File: src/rtl/fifo_wr_arbiter_pkg.sv
// -----------------------------------------------------------------------------
// fifo_wr_arbiter_pkg
// Shared definitions for the FIFO write-port arbiter:
//   - state_t        : arbiter FSM encoding (IDLE / GRANT)
//   - DEF_DATA_WIDTH : sample width shared with the FIFO and filter datapath
//   - clog2()        : ceiling log2, usable in parameter expressions
// -----------------------------------------------------------------------------
package fifo_wr_arbiter_pkg;

   typedef enum logic {
      IDLE  = 1'b0,
      GRANT = 1'b1
   } state_t;

   localparam int DEF_DATA_WIDTH = 16;

   // Ceiling log2; returns 0 for values <= 1.
   function automatic int clog2(input int value);
      int result;
      int v;
      result = 0;
      v      = value - 1;
      while (v > 0) begin
         result = result + 1;
         v      = v >> 1;
      end
      return result;
   endfunction

endpackage

File: src/rtl/fifo_wr_arbiter_rr_pick.sv
// -----------------------------------------------------------------------------
// fifo_wr_arbiter_rr_pick
// Combinational round-robin picker. Returns the first asserted request at or
// after index ptr, wrapping modulo NUM_REQ.
// Ports:
//   req  in  NUM_REQ  request vector
//   ptr  in  PTR_W    index with highest priority this cycle (< NUM_REQ)
//   sel  out NUM_REQ  one-hot winner (all zero when no request)
//   any  out 1        at least one request asserted
// -----------------------------------------------------------------------------
module fifo_wr_arbiter_rr_pick
   import fifo_wr_arbiter_pkg::*;
#(
   parameter int NUM_REQ = 4,
   parameter int PTR_W   = 2
) (
   input  logic [NUM_REQ-1:0] req,
   input  logic [PTR_W-1:0]   ptr,
   output logic [NUM_REQ-1:0] sel,
   output logic               any
);

   logic [NUM_REQ-1:0] w_rot;
   logic [NUM_REQ-1:0] w_rot_sel;

   // Rotate so that index ptr lands on bit 0; the doubled vector makes the
   // shift a rotation.
   assign w_rot     = NUM_REQ'({req, req} >> ptr);
   // Lowest set bit wins (fixed priority on the rotated vector).
   assign w_rot_sel = w_rot & (~w_rot + 1'b1);
   // Rotate the winner back into original index space (upper half of the
   // doubled, left-shifted vector).
   assign sel       = NUM_REQ'(({w_rot_sel, w_rot_sel} << ptr) >> NUM_REQ);
   assign any       = |req;

endmodule

File: src/rtl/fifo_wr_arbiter.sv
// -----------------------------------------------------------------------------
// fifo_wr_arbiter
// Round-robin write-port arbiter in front of the async FIFO write side.
// Grants one requester at a time for up to BURST_LEN words, forwards its
// words to the FIFO and stalls combinationally on wfull.
// Ports:
//   wclk, wrst_n  write-domain clock, async active-low reset
//   req_valid     in  NUM_REQ             per-requester word valid
//   req_data      in  NUM_REQ*DATA_WIDTH  requester i at [i*DATA_WIDTH +: DATA_WIDTH]
//   req_last      in  NUM_REQ             last word of burst (qualified by valid)
//   req_ready     out NUM_REQ             word accepted when valid & ready
//   wfull         in  1                   FIFO full flag
//   winc          out 1                   FIFO write strobe
//   wdata         out DATA_WIDTH          FIFO write data (0 when not writing)
//   grant         out NUM_REQ             one-hot registered owner
//   busy          out 1                   high while in GRANT
// -----------------------------------------------------------------------------
module fifo_wr_arbiter
   import fifo_wr_arbiter_pkg::*;
#(
   parameter int NUM_REQ    = 4,
   parameter int DATA_WIDTH = DEF_DATA_WIDTH,
   parameter int BURST_LEN  = 4
) (
   input  logic                          wclk,
   input  logic                          wrst_n,
   input  logic [NUM_REQ-1:0]            req_valid,
   input  logic [NUM_REQ*DATA_WIDTH-1:0] req_data,
   input  logic [NUM_REQ-1:0]            req_last,
   output logic [NUM_REQ-1:0]            req_ready,
   input  logic                          wfull,
   output logic                          winc,
   output logic [DATA_WIDTH-1:0]         wdata,
   output logic [NUM_REQ-1:0]            grant,
   output logic                          busy
);

   localparam int PTR_W  = (clog2(NUM_REQ)   > 1) ? clog2(NUM_REQ)   : 1;
   localparam int BEAT_W = (clog2(BURST_LEN) > 1) ? clog2(BURST_LEN) : 1;

   localparam logic [BEAT_W-1:0] LAST_BEAT = BEAT_W'(BURST_LEN - 1);
   localparam logic [PTR_W-1:0]  LAST_REQ  = PTR_W'(NUM_REQ - 1);

   state_t              r_state;
   state_t              w_next_state;
   logic [NUM_REQ-1:0]  r_grant;
   logic [PTR_W-1:0]    r_gidx;
   logic [PTR_W-1:0]    r_rr_ptr;
   logic [BEAT_W-1:0]   r_beat_cnt;

   logic [NUM_REQ-1:0]  w_pick_sel;
   logic                w_pick_any;
   logic [PTR_W-1:0]    w_pick_idx;
   logic                w_xfer;
   logic                w_release;

   fifo_wr_arbiter_rr_pick #(
      .NUM_REQ (NUM_REQ),
      .PTR_W   (PTR_W)
   ) u_rr_pick (
      .req (req_valid),
      .ptr (r_rr_ptr),
      .sel (w_pick_sel),
      .any (w_pick_any)
   );

   // One-hot to index; the index is registered alongside grant so the data
   // mux and pointer update need no encoder on the registered side.
   always_comb begin
      w_pick_idx = '0;
      for (int i = 0; i < NUM_REQ; i++) begin
         if (w_pick_sel[i]) w_pick_idx = PTR_W'(i);
      end
   end

   // NOTE: sequential state uses non-blocking assignments so every register
   // samples the pre-edge values, independent of statement order.
   always_ff @(posedge wclk or negedge wrst_n) begin
      if (!wrst_n) r_state <= IDLE;
      else         r_state <= w_next_state;
   end

   // NOTE: every output of this block is given a default first, so no path
   // leaves a signal unassigned and no latch is inferred.
   always_comb begin
      w_next_state = r_state;
      req_ready    = '0;
      w_xfer       = 1'b0;
      w_release    = 1'b0;
      winc         = 1'b0;
      wdata        = '0;
      case (r_state)
         IDLE: begin
            if (w_pick_any) w_next_state = GRANT;
         end
         GRANT: begin
            // Gating is purely combinational on wfull so a write can never
            // be issued in a cycle where the FIFO reports full.
            req_ready[r_gidx] = ~wfull;
            w_xfer            = req_valid[r_gidx] & ~wfull;
            winc              = w_xfer;
            if (w_xfer) wdata = req_data[r_gidx*DATA_WIDTH +: DATA_WIDTH];
            // req_last on the final beat still yields a single release.
            w_release = w_xfer & (req_last[r_gidx] | (r_beat_cnt == LAST_BEAT));
            if (w_release) w_next_state = IDLE;
         end
         default: w_next_state = IDLE;
      endcase
   end

   always_ff @(posedge wclk or negedge wrst_n) begin
      if (!wrst_n) begin
         r_grant    <= '0;
         r_gidx     <= '0;
         r_rr_ptr   <= '0;
         r_beat_cnt <= '0;
      end else begin
         case (r_state)
            IDLE: begin
               if (w_pick_any) begin
                  r_grant    <= w_pick_sel;
                  r_gidx     <= w_pick_idx;
                  r_beat_cnt <= '0;
               end
            end
            GRANT: begin
               if (w_release) begin
                  r_grant    <= '0;
                  r_beat_cnt <= '0;
                  r_rr_ptr   <= (r_gidx == LAST_REQ) ? '0 : r_gidx + 1'b1;
               end else if (w_xfer) begin
                  r_beat_cnt <= r_beat_cnt + 1'b1;
               end
            end
            default: ;
         endcase
      end
   end

   assign grant = r_grant;
   assign busy  = (r_state == GRANT);

endmodule

File: config.mk
export PLATFORM = asap7
export DESIGN_NAME = fifo_wr_arbiter
export DESIGN_NICKNAME = d
export VERILOG_FILES = /design/src/rtl/fifo_wr_arbiter_pkg.sv /design/src/rtl/fifo_wr_arbiter_rr_pick.sv /design/src/rtl/fifo_wr_arbiter.sv
export SDC_FILE = /design/constraint.sdc
export NUM_CORES = 1
export LEC_CHECK = 0
export BUFFER_PORTS_ARGS = -buffer_cell BUFx2_ASAP7_75t_R
export CAP_MARGIN = 20
export CORE_MARGIN = 1.2
export CORE_UTILIZATION = 50
export CORNER = WC
export CTS_CLUSTER_DIAMETER = 5
export DETAILED_ROUTE_END_ITERATION = 8
export GPL_TIMING_DRIVEN = 1
export PLACE_DENSITY = 0.88
export SLEW_MARGIN = 30
export SYNTH_ARGS = -nofsm -noshare
export SYNTH_HDL_FRONTEND = slang
export SYNTH_SLANG_ARGS = --single-unit
File: constraint.sdc
# times in ps, capacitances in fF
create_clock -name wclk -period 594 [get_ports wclk]
set_clock_uncertainty 5 [all_clocks]
set_input_delay 89.1 -clock wclk [delete_from_list [all_inputs] [get_ports wclk]]
set_output_delay 89.1 -clock wclk [all_outputs]
set_load 1 [all_outputs]
==> summary.md, run 1 <==
| Metric | Value |
|---|---|
| Slew @ Worst Pin | `100 ps` |
| Xor/xnor share of the synthesized area | `0.713%` |
| Largest net degree at the start of global routing | `24` |
| Total gr overflow | `0` |
| First drt pass iteration count | `4` |
| Normalized max-slew margin | `68.8%` |
| Antenna Nets Post-Route | `0` |
| Main combinational cell family by area after synthesis | `compound AO/OA/AOI/OAI gates` |
| Clock Tree Buf Depth | `2` |
| Share of cells above drive strength 1 | `63.9%` |
| Dpl cell area | `29.3 µm²` |
| Worst Setup Path Type | `flip-flop to output port` |
| Drt initial violations | `39` |
| Hold-fix buffers, CTS | `0` |
| H-tree Lvls | `1` |
| Post-Layout Inst Area | `29.6 µm²` |
| Top cell type's share of synthesized area | `18.5%` |
| Chip width | `9.11 µm` |
| Crit path DAT | `479 ps` |
| Die area | `82.9 µm²` |
| Fin util | `68.7%` |
| Worst vdd ir | `0.00205 V` |
| Worst R2R Path Depth | `7` |
| RSZ-0062 raised after global routing | `no` |
| First-pass GRT wire length | `933 µm` |
| Average cell area after synthesis | `0.106 µm²` |
| Fmax | `1740 MHz` |
| Post_cts resized | `0` |
| IO buf count | `100` |
| Simple-gate share of the synthesized area | `30.3%` |
| Area delta synth->final | `31.6%` |
| I/O Pins | `101` |
| Post-DR wirelength/cell | `1.69 µm` |
| Drc violations | `0` |
| RD Place Congestion | `0.544` |
| # diodes | `0` |
| Hold crit path type | `input port to async pin` |
| Vias | `2,164` |
| Effective utilization at floorplan | `52.2%` |
| Most frequent cells in the layout | `BUFx2, AO21x1, AND2x2, OA211x2, OR2x2` |
| Largest cells by area after synthesis | `DFFASRHQNx1, AO21x1, AND2x2` |
| Pwr Density | `6830 nW/µm²` |
| DP Cell Count | `346` |
| Layout net count | `378` |
| Fin. max-slew vios | `0` |
| Setup TNS | `0 ps` |
| Fillers | `254` |
| Mapped Area | `22.5 µm²` |
| Area leader, netlist | `DFFASRHQNx1` |
| Total CTS buffers | `3` |
| CP Launch Type | `flip-flop` |
| Cell leakage power | `358 nW` |
| CTS tree | `built` |
| Mapped Cells | `212` |
| Post-route insts no fill | `350` |
| Synth warn | `1` |
| Routed wire length | `593 µm` |
| Skew-Pair Late Insertion Delay | `59 ps` |
| Crit path required time | `500 ps` |
| Post-synthesis adder-cell area fraction | `0%` |
| Dpl hpwl | `488 µm` |
| Post-synthesis sequential area ratio | `18.5%` |
| Synth cell types | `30` |
| CP Capture Type | `output port` |
| Outcome | `finished clean` |
| Vias in the first global route | `2,141` |
| Complex-gate fraction of the synthesized area | `34.5%` |
| Fin. Hold Viols | `0` |
| Commonest non-fill, non-tap cell in the layout | `BUFx2` |
| Post-layout min period | `574 ps` |
| CP Max Fanout | `23` |
| Setup repair bufs after CTS | `0` |
| Total track usage | `8.86%` |
| CTS root buffer | `BUFx2` |
| Period utilization | `96.6%` |
| Rows | `24` |
| Core area | `43.0 µm²` |
| Clock tree sinks | `11` |
| DR vias/cell | `6.18` |
| Die Y | `9.11 µm` |
| Yosys reg bits | `11` |
| Clk pin slew, worst setup/hold paths | `32 ps` |
| Setup Viol. Count Final | `0` |
| Max_cap viols | `0` |
==> cell usage after synthesis (all sizes together) <==
| cell | instances |
|---|---|
| OR2 | 16 |
| AND3 | 4 |
| AND2 | 35 |
| INV | 16 |
| XOR2 | 1 |
| OR4 | 1 |
| TIEHI | 1 |
| OAI22 | 3 |
| AOI21 | 2 |
| OA211 | 17 |
| OA22 | 2 |
| OR3 | 7 |
| DFFASRHQN | 11 |
| AND4 | 1 |
| OAI21 | 3 |
| NOR2 | 5 |
| NAND2 | 7 |
| BUF | 30 |
| AO21 | 42 |
| OA21 | 6 |
| AO221 | 1 |
| AND5 | 1 |
==> worst paths after layout <==
kind | startpoint | slack (ps) | to
min in group wclk | req_valid[0] | 63 | grant[0]
max in group asynchronous | wrst_n | 537 | r_rr_ptr[1]
worst min register to register | grant[3] | 77 | grant[3]
worst max register to register | r_gidx[0] | 152 | grant[0]
worst min-delay path | wrst_n | 24 | grant[0]
worst max-delay path | r_gidx[0] | 20 | wdata[6]
==> critical path, stage by stage (launching register included) <==
cell	delay, ps
DFFASRHQNx1	108
BUFx3	64
AND2x2	48
AOI21x1	17
OA22x2	41
INVx3	33
OA211x2	69
BUFx2	33
==> cells by family after synthesis <==
family,Yosys count
AND/OR/NAND/NOR,77
AO/OA/AOI/OAI,76
buffers and inverters,46
flip-flops,11
XOR/XNOR,1
other,1
==> layout make-up <==
class | count | area (µm²) | share of cell area (%)
Clock buffer | 4 | 0.292 | 0.986
Tap cell | 48 | 1.40 | 4.73
Multi-Input combinational cell | 154 | 14.7 | 49.8
Inverter | 16 | 0.758 | 2.56
Tie cell | 11 | 0.481 | 1.63
Timing Repair Buffer | 106 | 7.76 | 26.2
Sequential cell | 11 | 4.17 | 14.1
==> registers in the layout, summed over array words and instances, names as in the netlist <==
name	cells
busy	1
grant	4
r_beat_cnt	2
r_gidx	2
r_rr_ptr	2
==> layer usage <==
layer	up-vias	track usage, %	routed length, µm
M1	875	-	-
M2	1059	17.4	194
M3	170	15.9	250
M4	60	4.54	84
M5	0	5.90	64
M6	0	0	0
M7	-	0	0
==> per-stage QoR <==
step                power, mW  hold WS, ps  setup slack [ps]
finish                  0.202         23.5              20.5
global route            0.212         20.4              2.13
CTS                     0.202         23.3              22.7
detailed placement      0.191         78.0              94.5
global placement        0.189         76.5              99.8
floorplan               0.178         55.9               141
==> power by group <==
part / total, mW / switching [mW] / internal, mW
Combinational: 0.157 / 0.0709 / 0.0859
Clock: 0.0110 / 0.00574 / 0.00530
Sequential: 0.0338 / 0.00747 / 0.0263
No activity file was read; power rests on OpenSTA's default activity.
==> run 2, diff against run 1 <==
--- a/config.mk
+++ b/config.mk
@@ -5,6 +5,7 @@
 export SDC_FILE = /design/constraint.sdc
 export NUM_CORES = 1
 export LEC_CHECK = 0
+export ABC_AREA = 1
 export BUFFER_PORTS_ARGS = -buffer_cell BUFx2_ASAP7_75t_R
 export CAP_MARGIN = 20
 export CORE_MARGIN = 1.2
@@ -13,7 +14,7 @@
 export CTS_CLUSTER_DIAMETER = 5
 export DETAILED_ROUTE_END_ITERATION = 8
 export GPL_TIMING_DRIVEN = 1
-export PLACE_DENSITY = 0.88
+export PLACE_DENSITY = 0.89
 export SLEW_MARGIN = 30
 export SYNTH_ARGS = -nofsm -noshare
 export SYNTH_HDL_FRONTEND = slang
==> summary.md, run 2 <==
| Metric | Value |
|---|---|
| CP Capture Type | `output port (unchanged)` |
| Mapped Area | `21.8 µm² (was 22.5 µm²)` |
| Setup WS post-layout | `20.1 ps (was 20.5 ps)` |
| Antenna Nets Post-Route | `0 (unchanged)` |
| Pint | `0.108 mW (was 0.118 mW)` |
| Gate power share | `77.9% (was 77.8%)` |
| Routed wire length | `643 µm (was 593 µm)` |
| Mapped Cells | `177 (was 212)` |
| Die Y | `9.00 µm (was 9.11 µm)` |
| RD Place Congestion | `0.574 (was 0.544)` |
| H-tree Lvls | `1 (unchanged)` |
| Clock Tree Buf Depth | `2 (unchanged)` |
| DR vias/cell | `6.56 (was 6.18)` |
| I/O Pins | `101 (unchanged)` |
| Count leader, synth | `AO22x1 (was AO21x1)` |
| Effective utilization at floorplan | `53.7% (was 52.2%)` |
| RSZ-0062 raised after global routing | `no (unchanged)` |
| Critical R2R Launch | `r_rr_ptr[0] (was r_gidx[0])` |
| Max_cap viols | `0 (unchanged)` |
| Drc violations | `0 (unchanged)` |
| Switching power | `0.111 mW (was 0.0841 mW)` |
| CP Launch Type | `flip-flop (unchanged)` |
| First drt pass iteration count | `2 (was 4)` |
| Yosys reg bits | `11 (unchanged)` |
| Drt initial violations | `17 (was 39)` |
| Fin. max-slew vios | `0 (unchanged)` |
| Total gr overflow | `0 (unchanged)` |
| Layout net count | `362 (was 378)` |
| Die area | `81.0 µm² (was 82.9 µm²)` |
| CTS tree | `built (unchanged)` |
| Dpl cell area | `29.8 µm² (was 29.3 µm²)` |
| Vias | `2,177 (was 2,164)` |
| Outcome | `finished clean (unchanged)` |
| Clock network fraction of total power | `5.1% (was 5.5%)` |
| Ys async rst share | `100% (unchanged)` |
| Post_cts resized | `0 (unchanged)` |
| Synth warn | `1 (unchanged)` |
| DP Cell Count | `326 (was 346)` |
| Commonest cells in the synthesized netlist | `AO22x1, OA21x2, NAND2x1, OAI21x1 (was AO21x1, AND2x2, OA211x2, OR2x2, BUFx3)` |
| Total track usage | `9.43% (was 8.86%)` |
| Worst Setup Path Type | `flip-flop to output port (unchanged)` |
| Share of cells above drive strength 1 | `54.2% (was 63.9%)` |
| M3 Track Usage GR | `19.1% (was 15.9%)` |
| Worst vdd ir | `0.00250 V (was 0.00205 V)` |
| Normalized max-slew margin | `40.4% (was 68.8%)` |
| Largest cells by area after synthesis | `AO22x1, DFFASRHQNx1, OA21x2 (was DFFASRHQNx1, AO21x1, AND2x2)` |
| Clock tree sinks | `11 (unchanged)` |
| Global Route M4 Usage | `2.80% (was 4.54%)` |
| Setup Viol. Count Final | `0 (unchanged)` |
| Flop pwr share | `16.9% (was 16.7%)` |
| Area leader, netlist | `AO22x1 (was DFFASRHQNx1)` |
| Average cell area after synthesis | `0.123 µm² (was 0.106 µm²)` |
| Switching Fraction | `50.5% (was 41.6%)` |
| Dpl hpwl | `546 µm (was 488 µm)` |
| Clk pin slew, worst setup/hold paths | `35 ps (was 32 ps)` |
| Largest net degree at the start of global routing | `21 (was 24)` |
| Post-Layout Inst Area | `30.3 µm² (was 29.6 µm²)` |
| Synth cell types | `26 (was 30)` |
| Worst Setup SP | `r_gidx[1] (was r_gidx[0])` |
| Hold crit path type | `input port to async pin (unchanged)` |
| Commonest non-fill, non-tap cell in the layout | `BUFx2 (unchanged)` |
| Total CTS buffers | `3 (unchanged)` |
| Post-layout min period | `574 ps (about the same)` |
| Post-route insts no fill | `332 (was 350)` |
| CTS root buffer | `BUFx2 (unchanged)` |
| Rows | `23 (was 24)` |
| Top cell type's share of synthesized area | `20.5% (was 18.5%)` |
| Chip width | `9.00 µm (was 9.11 µm)` |
| Area delta synth->final | `39.2% (was 31.6%)` |
| Setup Slack @ Placement | `75.6 ps (was 94.5 ps)` |
| Post-DR wirelength/cell | `1.94 µm (was 1.69 µm)` |
| First-pass GRT wire length | `962 µm (was 933 µm)` |
| Reg2Reg Setup Slack | `119 ps (was 152 ps)` |
| Fmax | `1740 MHz (about the same)` |
| Crit path required time | `500 ps (about the same)` |
| Most frequent cells in the layout | `BUFx2, AO22x1, OA21x2, OAI21x1, NAND2x1 (was BUFx2, AO21x1, AND2x2, OA211x2, OR2x2)` |
| Pwr Density | `7220 nW/µm² (was 6830 nW/µm²)` |
| GR Layer Usage M2 | `19.2% (was 17.4%)` |
| Skew-Pair Late Insertion Delay | `61 ps (was 59 ps)` |
| Core area | `40.6 µm² (was 43.0 µm²)` |
| Period utilization | `96.6% (about the same)` |
| Most used routing layer | `M2 (unchanged)` |
| Crit path DAT | `480 ps (was 479 ps)` |
| Cell leakage power | `331 nW (was 358 nW)` |
| Post-synthesis sequential area ratio | `19.1% (was 18.5%)` |
| CP Max Fanout | `20 (was 23)` |
| Vias in the first global route | `1,983 (was 2,141)` |
| Fin. Hold Viols | `0 (unchanged)` |
| Ys flop type | `DFFASRHQNx1 (unchanged)` |
| Setup TNS | `0 ps (unchanged)` |
| Slew @ Worst Pin | `191 ps (was 100 ps)` |
| # diodes | `0 (unchanged)` |
| IO buf count | `100 (unchanged)` |
| Largest register FFs | `4 (unchanged)` |
==> run 2: path summary, 6_finish.rpt <==
path | cells after the start | end
min reg2reg | 1 | r_beat_cnt[0]
max reg2reg | 9 | grant[3]
max | 7 | wdata[6]
max in group asynchronous | 1 | r_beat_cnt[0]
min in group wclk | 1 | r_beat_cnt[0]
min | 1 | grant[0]
==> run 2: per-stage QoR <==
stage               power [mW]  util (%)  hold WS, ps
floorplan                0.183         -         55.9
global placement         0.203      73.5         79.8
detailed placement       0.205      73.5         81.3
CTS                      0.216      74.2         21.1
global route             0.230      74.8         18.7
finish                   0.219      74.8         20.0
==> run 2: cell families (layout without fill, tap and decap cells) <==
kind of cell	count (synthesis)	count (layout)	synth area share, %
AOI/OAI and AO/OA	87	87	47.4
buffers and inverters	29	128	10.2
DFF	11	11	19.1
other	1	11	0.201
and+or+nand+nor	49	49	23.1
==> run 2: area by class of cell <==
cell class,count,area (µm²)
fillers,233,10.2
inverters,19,0.948
repair buffers,105,7.74
multi-input cells,136,15.4
tie cells,11,0.481
clock buffers,4,0.292
flip-flops and latches,11,4.17
well taps,46,1.34
==> run 2: what timing repair did <==
item,4_1_cts,5_1_grt
setup buffers,0,2
hold buffers,0,0
setup endpoints to repair,0,16
==> run 2: worst max-delay path: stages, from the launching register on <==
cell	delay [ps]
DFFASRHQNx1	114
BUFx3	44
AND2x4	46
AO22x1	49
OAI21x1	34
INVx2	54
OA21x2	44
BUFx2	31
==> run 2: metal layers <==
| layer | part of all wire (%) | wire (µm) |
|---|---|---|
| M7 | 0 | 0 |
| M5 | 12 | 78 |
| M2 | 27 | 176 |
| M6 | 0 | 0 |
| M3 | 45 | 291 |
| M4 | 15 | 97 |
==> run 2: power groups by stage <==
stage,sequential (mW),clock (mW),combinational (mW)
2_1_floorplan,0.0336,0,0.150
3_3_place_gp,0.0393,0,0.163
3_5_place_dp,0.0394,0,0.166
4_1_cts,0.0391,0.0112,0.166
5_1_grt,0.0375,0.0119,0.180
6_report,0.0370,0.0113,0.171
==> run 3, diff against run 2 <==
--- a/config.mk
+++ b/config.mk
@@ -5,7 +5,6 @@
 export SDC_FILE = /design/constraint.sdc
 export NUM_CORES = 1
 export LEC_CHECK = 0
-export ABC_AREA = 1
 export BUFFER_PORTS_ARGS = -buffer_cell BUFx2_ASAP7_75t_R
 export CAP_MARGIN = 20
 export CORE_MARGIN = 1.2
@@ -14,7 +13,7 @@
 export CTS_CLUSTER_DIAMETER = 5
 export DETAILED_ROUTE_END_ITERATION = 8
 export GPL_TIMING_DRIVEN = 1
-export PLACE_DENSITY = 0.89
+export PLACE_DENSITY = 0.88
 export SLEW_MARGIN = 30
 export SYNTH_ARGS = -nofsm -noshare
 export SYNTH_HDL_FRONTEND = slang
==> constraint.sdc (replaced) <==
# times in ps, capacitances in fF
create_clock -name wclk -period 740 [get_ports wclk]
set_clock_uncertainty 5 [all_clocks]
set_input_delay 111 -clock wclk [delete_from_list [all_inputs] [get_ports wclk]]
set_output_delay 111 -clock wclk [all_outputs]
set_load 1 [all_outputs]
==> summary.md, run 3 (same netlist as run 1, synthesis figures left out) <==
| Metric | Value |
|---|---|
| Dpl hpwl | `470 µm (was 546 µm)` |
| CP Launch Type | `flip-flop (unchanged)` |
| First-pass GRT wire length | `886 µm (was 962 µm)` |
| Area delta synth->final | `30.8% (was 39.2%)` |
| Worst Setup SP | `r_gidx[0] (was r_gidx[1])` |
| Post-layout min period | `610 ps` |
| Core area | `43.0 µm² (was 40.6 µm²)` |
| Pwr Total | `0.160 mW (was 0.219 mW)` |
| Pint | `0.0933 mW (was 0.108 mW)` |
| Switching power | `0.0662 mW (was 0.111 mW)` |
| Routed wire length | `568 µm (was 643 µm)` |
| Share of cells above drive strength 1 | `63.7% (was 54.2%)` |
| Pwr Density | `5440 nW/µm² (was 7220 nW/µm²)` |
| Total gr overflow | `0 (unchanged)` |
| RD Place Congestion | `0.516 (was 0.574)` |
| Cell leakage power | `355 nW (was 331 nW)` |
| Setup TNS | `0 ps (unchanged)` |
| Effective utilization at floorplan | `52.2% (was 53.7%)` |
| # diodes | `0 (unchanged)` |
| Rows | `24 (was 23)` |
| Layout net count | `376 (was 362)` |
| First drt pass iteration count | `4 (was 2)` |
| CTS tree | `built (unchanged)` |
| Flop pwr share | `16.8% (was 16.9%)` |
| Hold crit path type | `input port to async pin (unchanged)` |
| Setup repair bufs after CTS | `0 (unchanged)` |
| Clk pin slew, worst setup/hold paths | `34 ps (was 35 ps)` |
| R2R Path End | `r_rr_ptr[1] (was grant[3])` |
| Die area | `82.9 µm² (was 81.0 µm²)` |
| DP Cell Count | `344 (was 326)` |
| Max_cap viols | `0 (unchanged)` |
| Gate power share | `77.6% (was 77.9%)` |
| RSZ-0062 raised after global routing | `no (unchanged)` |
| Commonest non-fill, non-tap cell in the layout | `BUFx2 (unchanged)` |
| Total track usage | `8.50% (was 9.43%)` |
| Slew @ Worst Pin | `183 ps (was 191 ps)` |
| Outcome | `finished clean (unchanged)` |
| Largest net degree at the start of global routing | `37 (was 21)` |
| Chip width | `9.11 µm (was 9.00 µm)` |
| Post-route insts no fill | `348 (was 332)` |
| Crit path DAT | `494 ps (was 480 ps)` |
| I/O Pins | `101 (unchanged)` |
| M3 wire len | `238 µm (was 291 µm)` |
| Fin. max-slew vios | `0 (unchanged)` |
| Worst vdd ir | `0.00147 V (was 0.00250 V)` |
| Worst R2R Path Depth | `7 (was 9)` |
| H-tree Lvls | `1 (unchanged)` |
| Crit path required time | `624 ps (was 500 ps)` |
| Drt initial violations | `76 (was 17)` |
| Reg2Reg Setup Slack | `283 ps (was 119 ps)` |
| Post-DR wirelength/cell | `1.63 µm (was 1.94 µm)` |
| Worst Setup Path Type | `flip-flop to output port (unchanged)` |
| Total CTS buffers | `3 (unchanged)` |
| Vias | `2,089 (was 2,177)` |
| Fin. Hold Viols | `0 (unchanged)` |
| Post_cts resized | `0 (unchanged)` |
| Clock network fraction of total power | `5.5% (was 5.1%)` |
| Normalized max-slew margin | `42.8% (was 40.4%)` |
| Drc violations | `0 (unchanged)` |
| Vias in the first global route | `2,052 (was 1,983)` |
| CP Capture Type | `output port (unchanged)` |
| Largest register FFs | `4 (unchanged)` |
| IO buf count | `100 (unchanged)` |
| Die Y | `9.11 µm (was 9.00 µm)` |
| Switching Fraction | `41.4% (was 50.5%)` |
| Clock tree sinks | `11 (unchanged)` |
| DR vias/cell | `6.00 (was 6.56)` |
| Hold-fix buffers, CTS | `0 (unchanged)` |
| CTS root buffer | `BUFx2 (unchanged)` |
| Fmax | `1640 MHz` |
| Clock Tree Buf Depth | `2 (unchanged)` |
| CP Max Fanout | `23 (was 20)` |
| Critical R2R Launch | `r_gidx[0] (was r_rr_ptr[0])` |
| M4 wire len | `94 µm (was 97 µm)` |
| Most frequent cells in the layout | `BUFx2, AO21x1, AND2x2, OA211x2, OR2x2 (was BUFx2, AO22x1, OA21x2, OAI21x1, NAND2x1)` |
| Setup Viol. Count Final | `0 (unchanged)` |
| Period utilization | `82.4%` |
| M2 WL | `167 µm (was 176 µm)` |
| Antenna Nets Post-Route | `0 (unchanged)` |
| Skew-Pair Late Insertion Delay | `59 ps (was 61 ps)` |
-- run 3: worst max path at each step --
stage	cells past startpoint	endpoint	slack, ps
5_1_grt	7	wdata[5]	108
3_3_place_gp	7	wdata[2]	208
3_5_place_dp	7	wdata[0]	203
4_1_cts	7	wdata[0]	131
2_1_floorplan	6	wdata[0]	265
6_report	7	wdata[0]	130
-- run 3: power groups by stage --
stage | Sequential [mW] | Combinational [mW] | Clock (mW)
after global placement | 0.0271 | 0.123 | 0
final | 0.0269 | 0.124 | 0.00882
after CTS | 0.0269 | 0.124 | 0.00896
after global routing | 0.0274 | 0.131 | 0.00951
after detailed placement | 0.0272 | 0.124 | 0
after floorplan | 0.0265 | 0.116 | 0
-- run 3: metrics by stage --
stage               instance area (µm²)  hold slack, ps  worst slack (ps)  utilization (%)
CTS                                29.4            45.6               131             68.3
floorplan                          22.9            74.1               265                -
global placement                   29.1            76.1               208             67.6
global route                       29.4            41.8               108             68.3
finish                             29.4            44.3               130             68.3
detailed placement                 29.1            77.5               203             67.6
-- run 3: final cells by class --
cell class | count | area [µm²]
Multi-Input combinational cell | 154 | 14.7
Tie cell | 11 | 0.481
Clock buffer | 4 | 0.292
Timing Repair Buffer | 104 | 7.58
Fill cell | 240 | 13.6
Tap cell | 48 | 1.40
Sequential cell | 11 | 4.17
Inverter | 16 | 0.758
-- run 3: per-layer routing --
| layer | track usage, % | vias up | part of all wire, % |
|---|---|---|---|
| M2 | 15.2 | 979 | 29 |
| M1 | - | 871 | - |
| M7 | 0 | - | 0 |
| M5 | 6.38 | 0 | 12 |
| M4 | 5.31 | 58 | 17 |
| M3 | 15.3 | 181 | 42 |
| M6 | 0 | 0 | 0 |
-- run 3: critical path, stage by stage (launching register included) --
cell and delay (ps):
DFFASRHQNx1 108, BUFx2 73, AND2x2 53, AOI21x1 17
OA22x2 44, INVx3 32, OA211x2 68, BUFx2 33
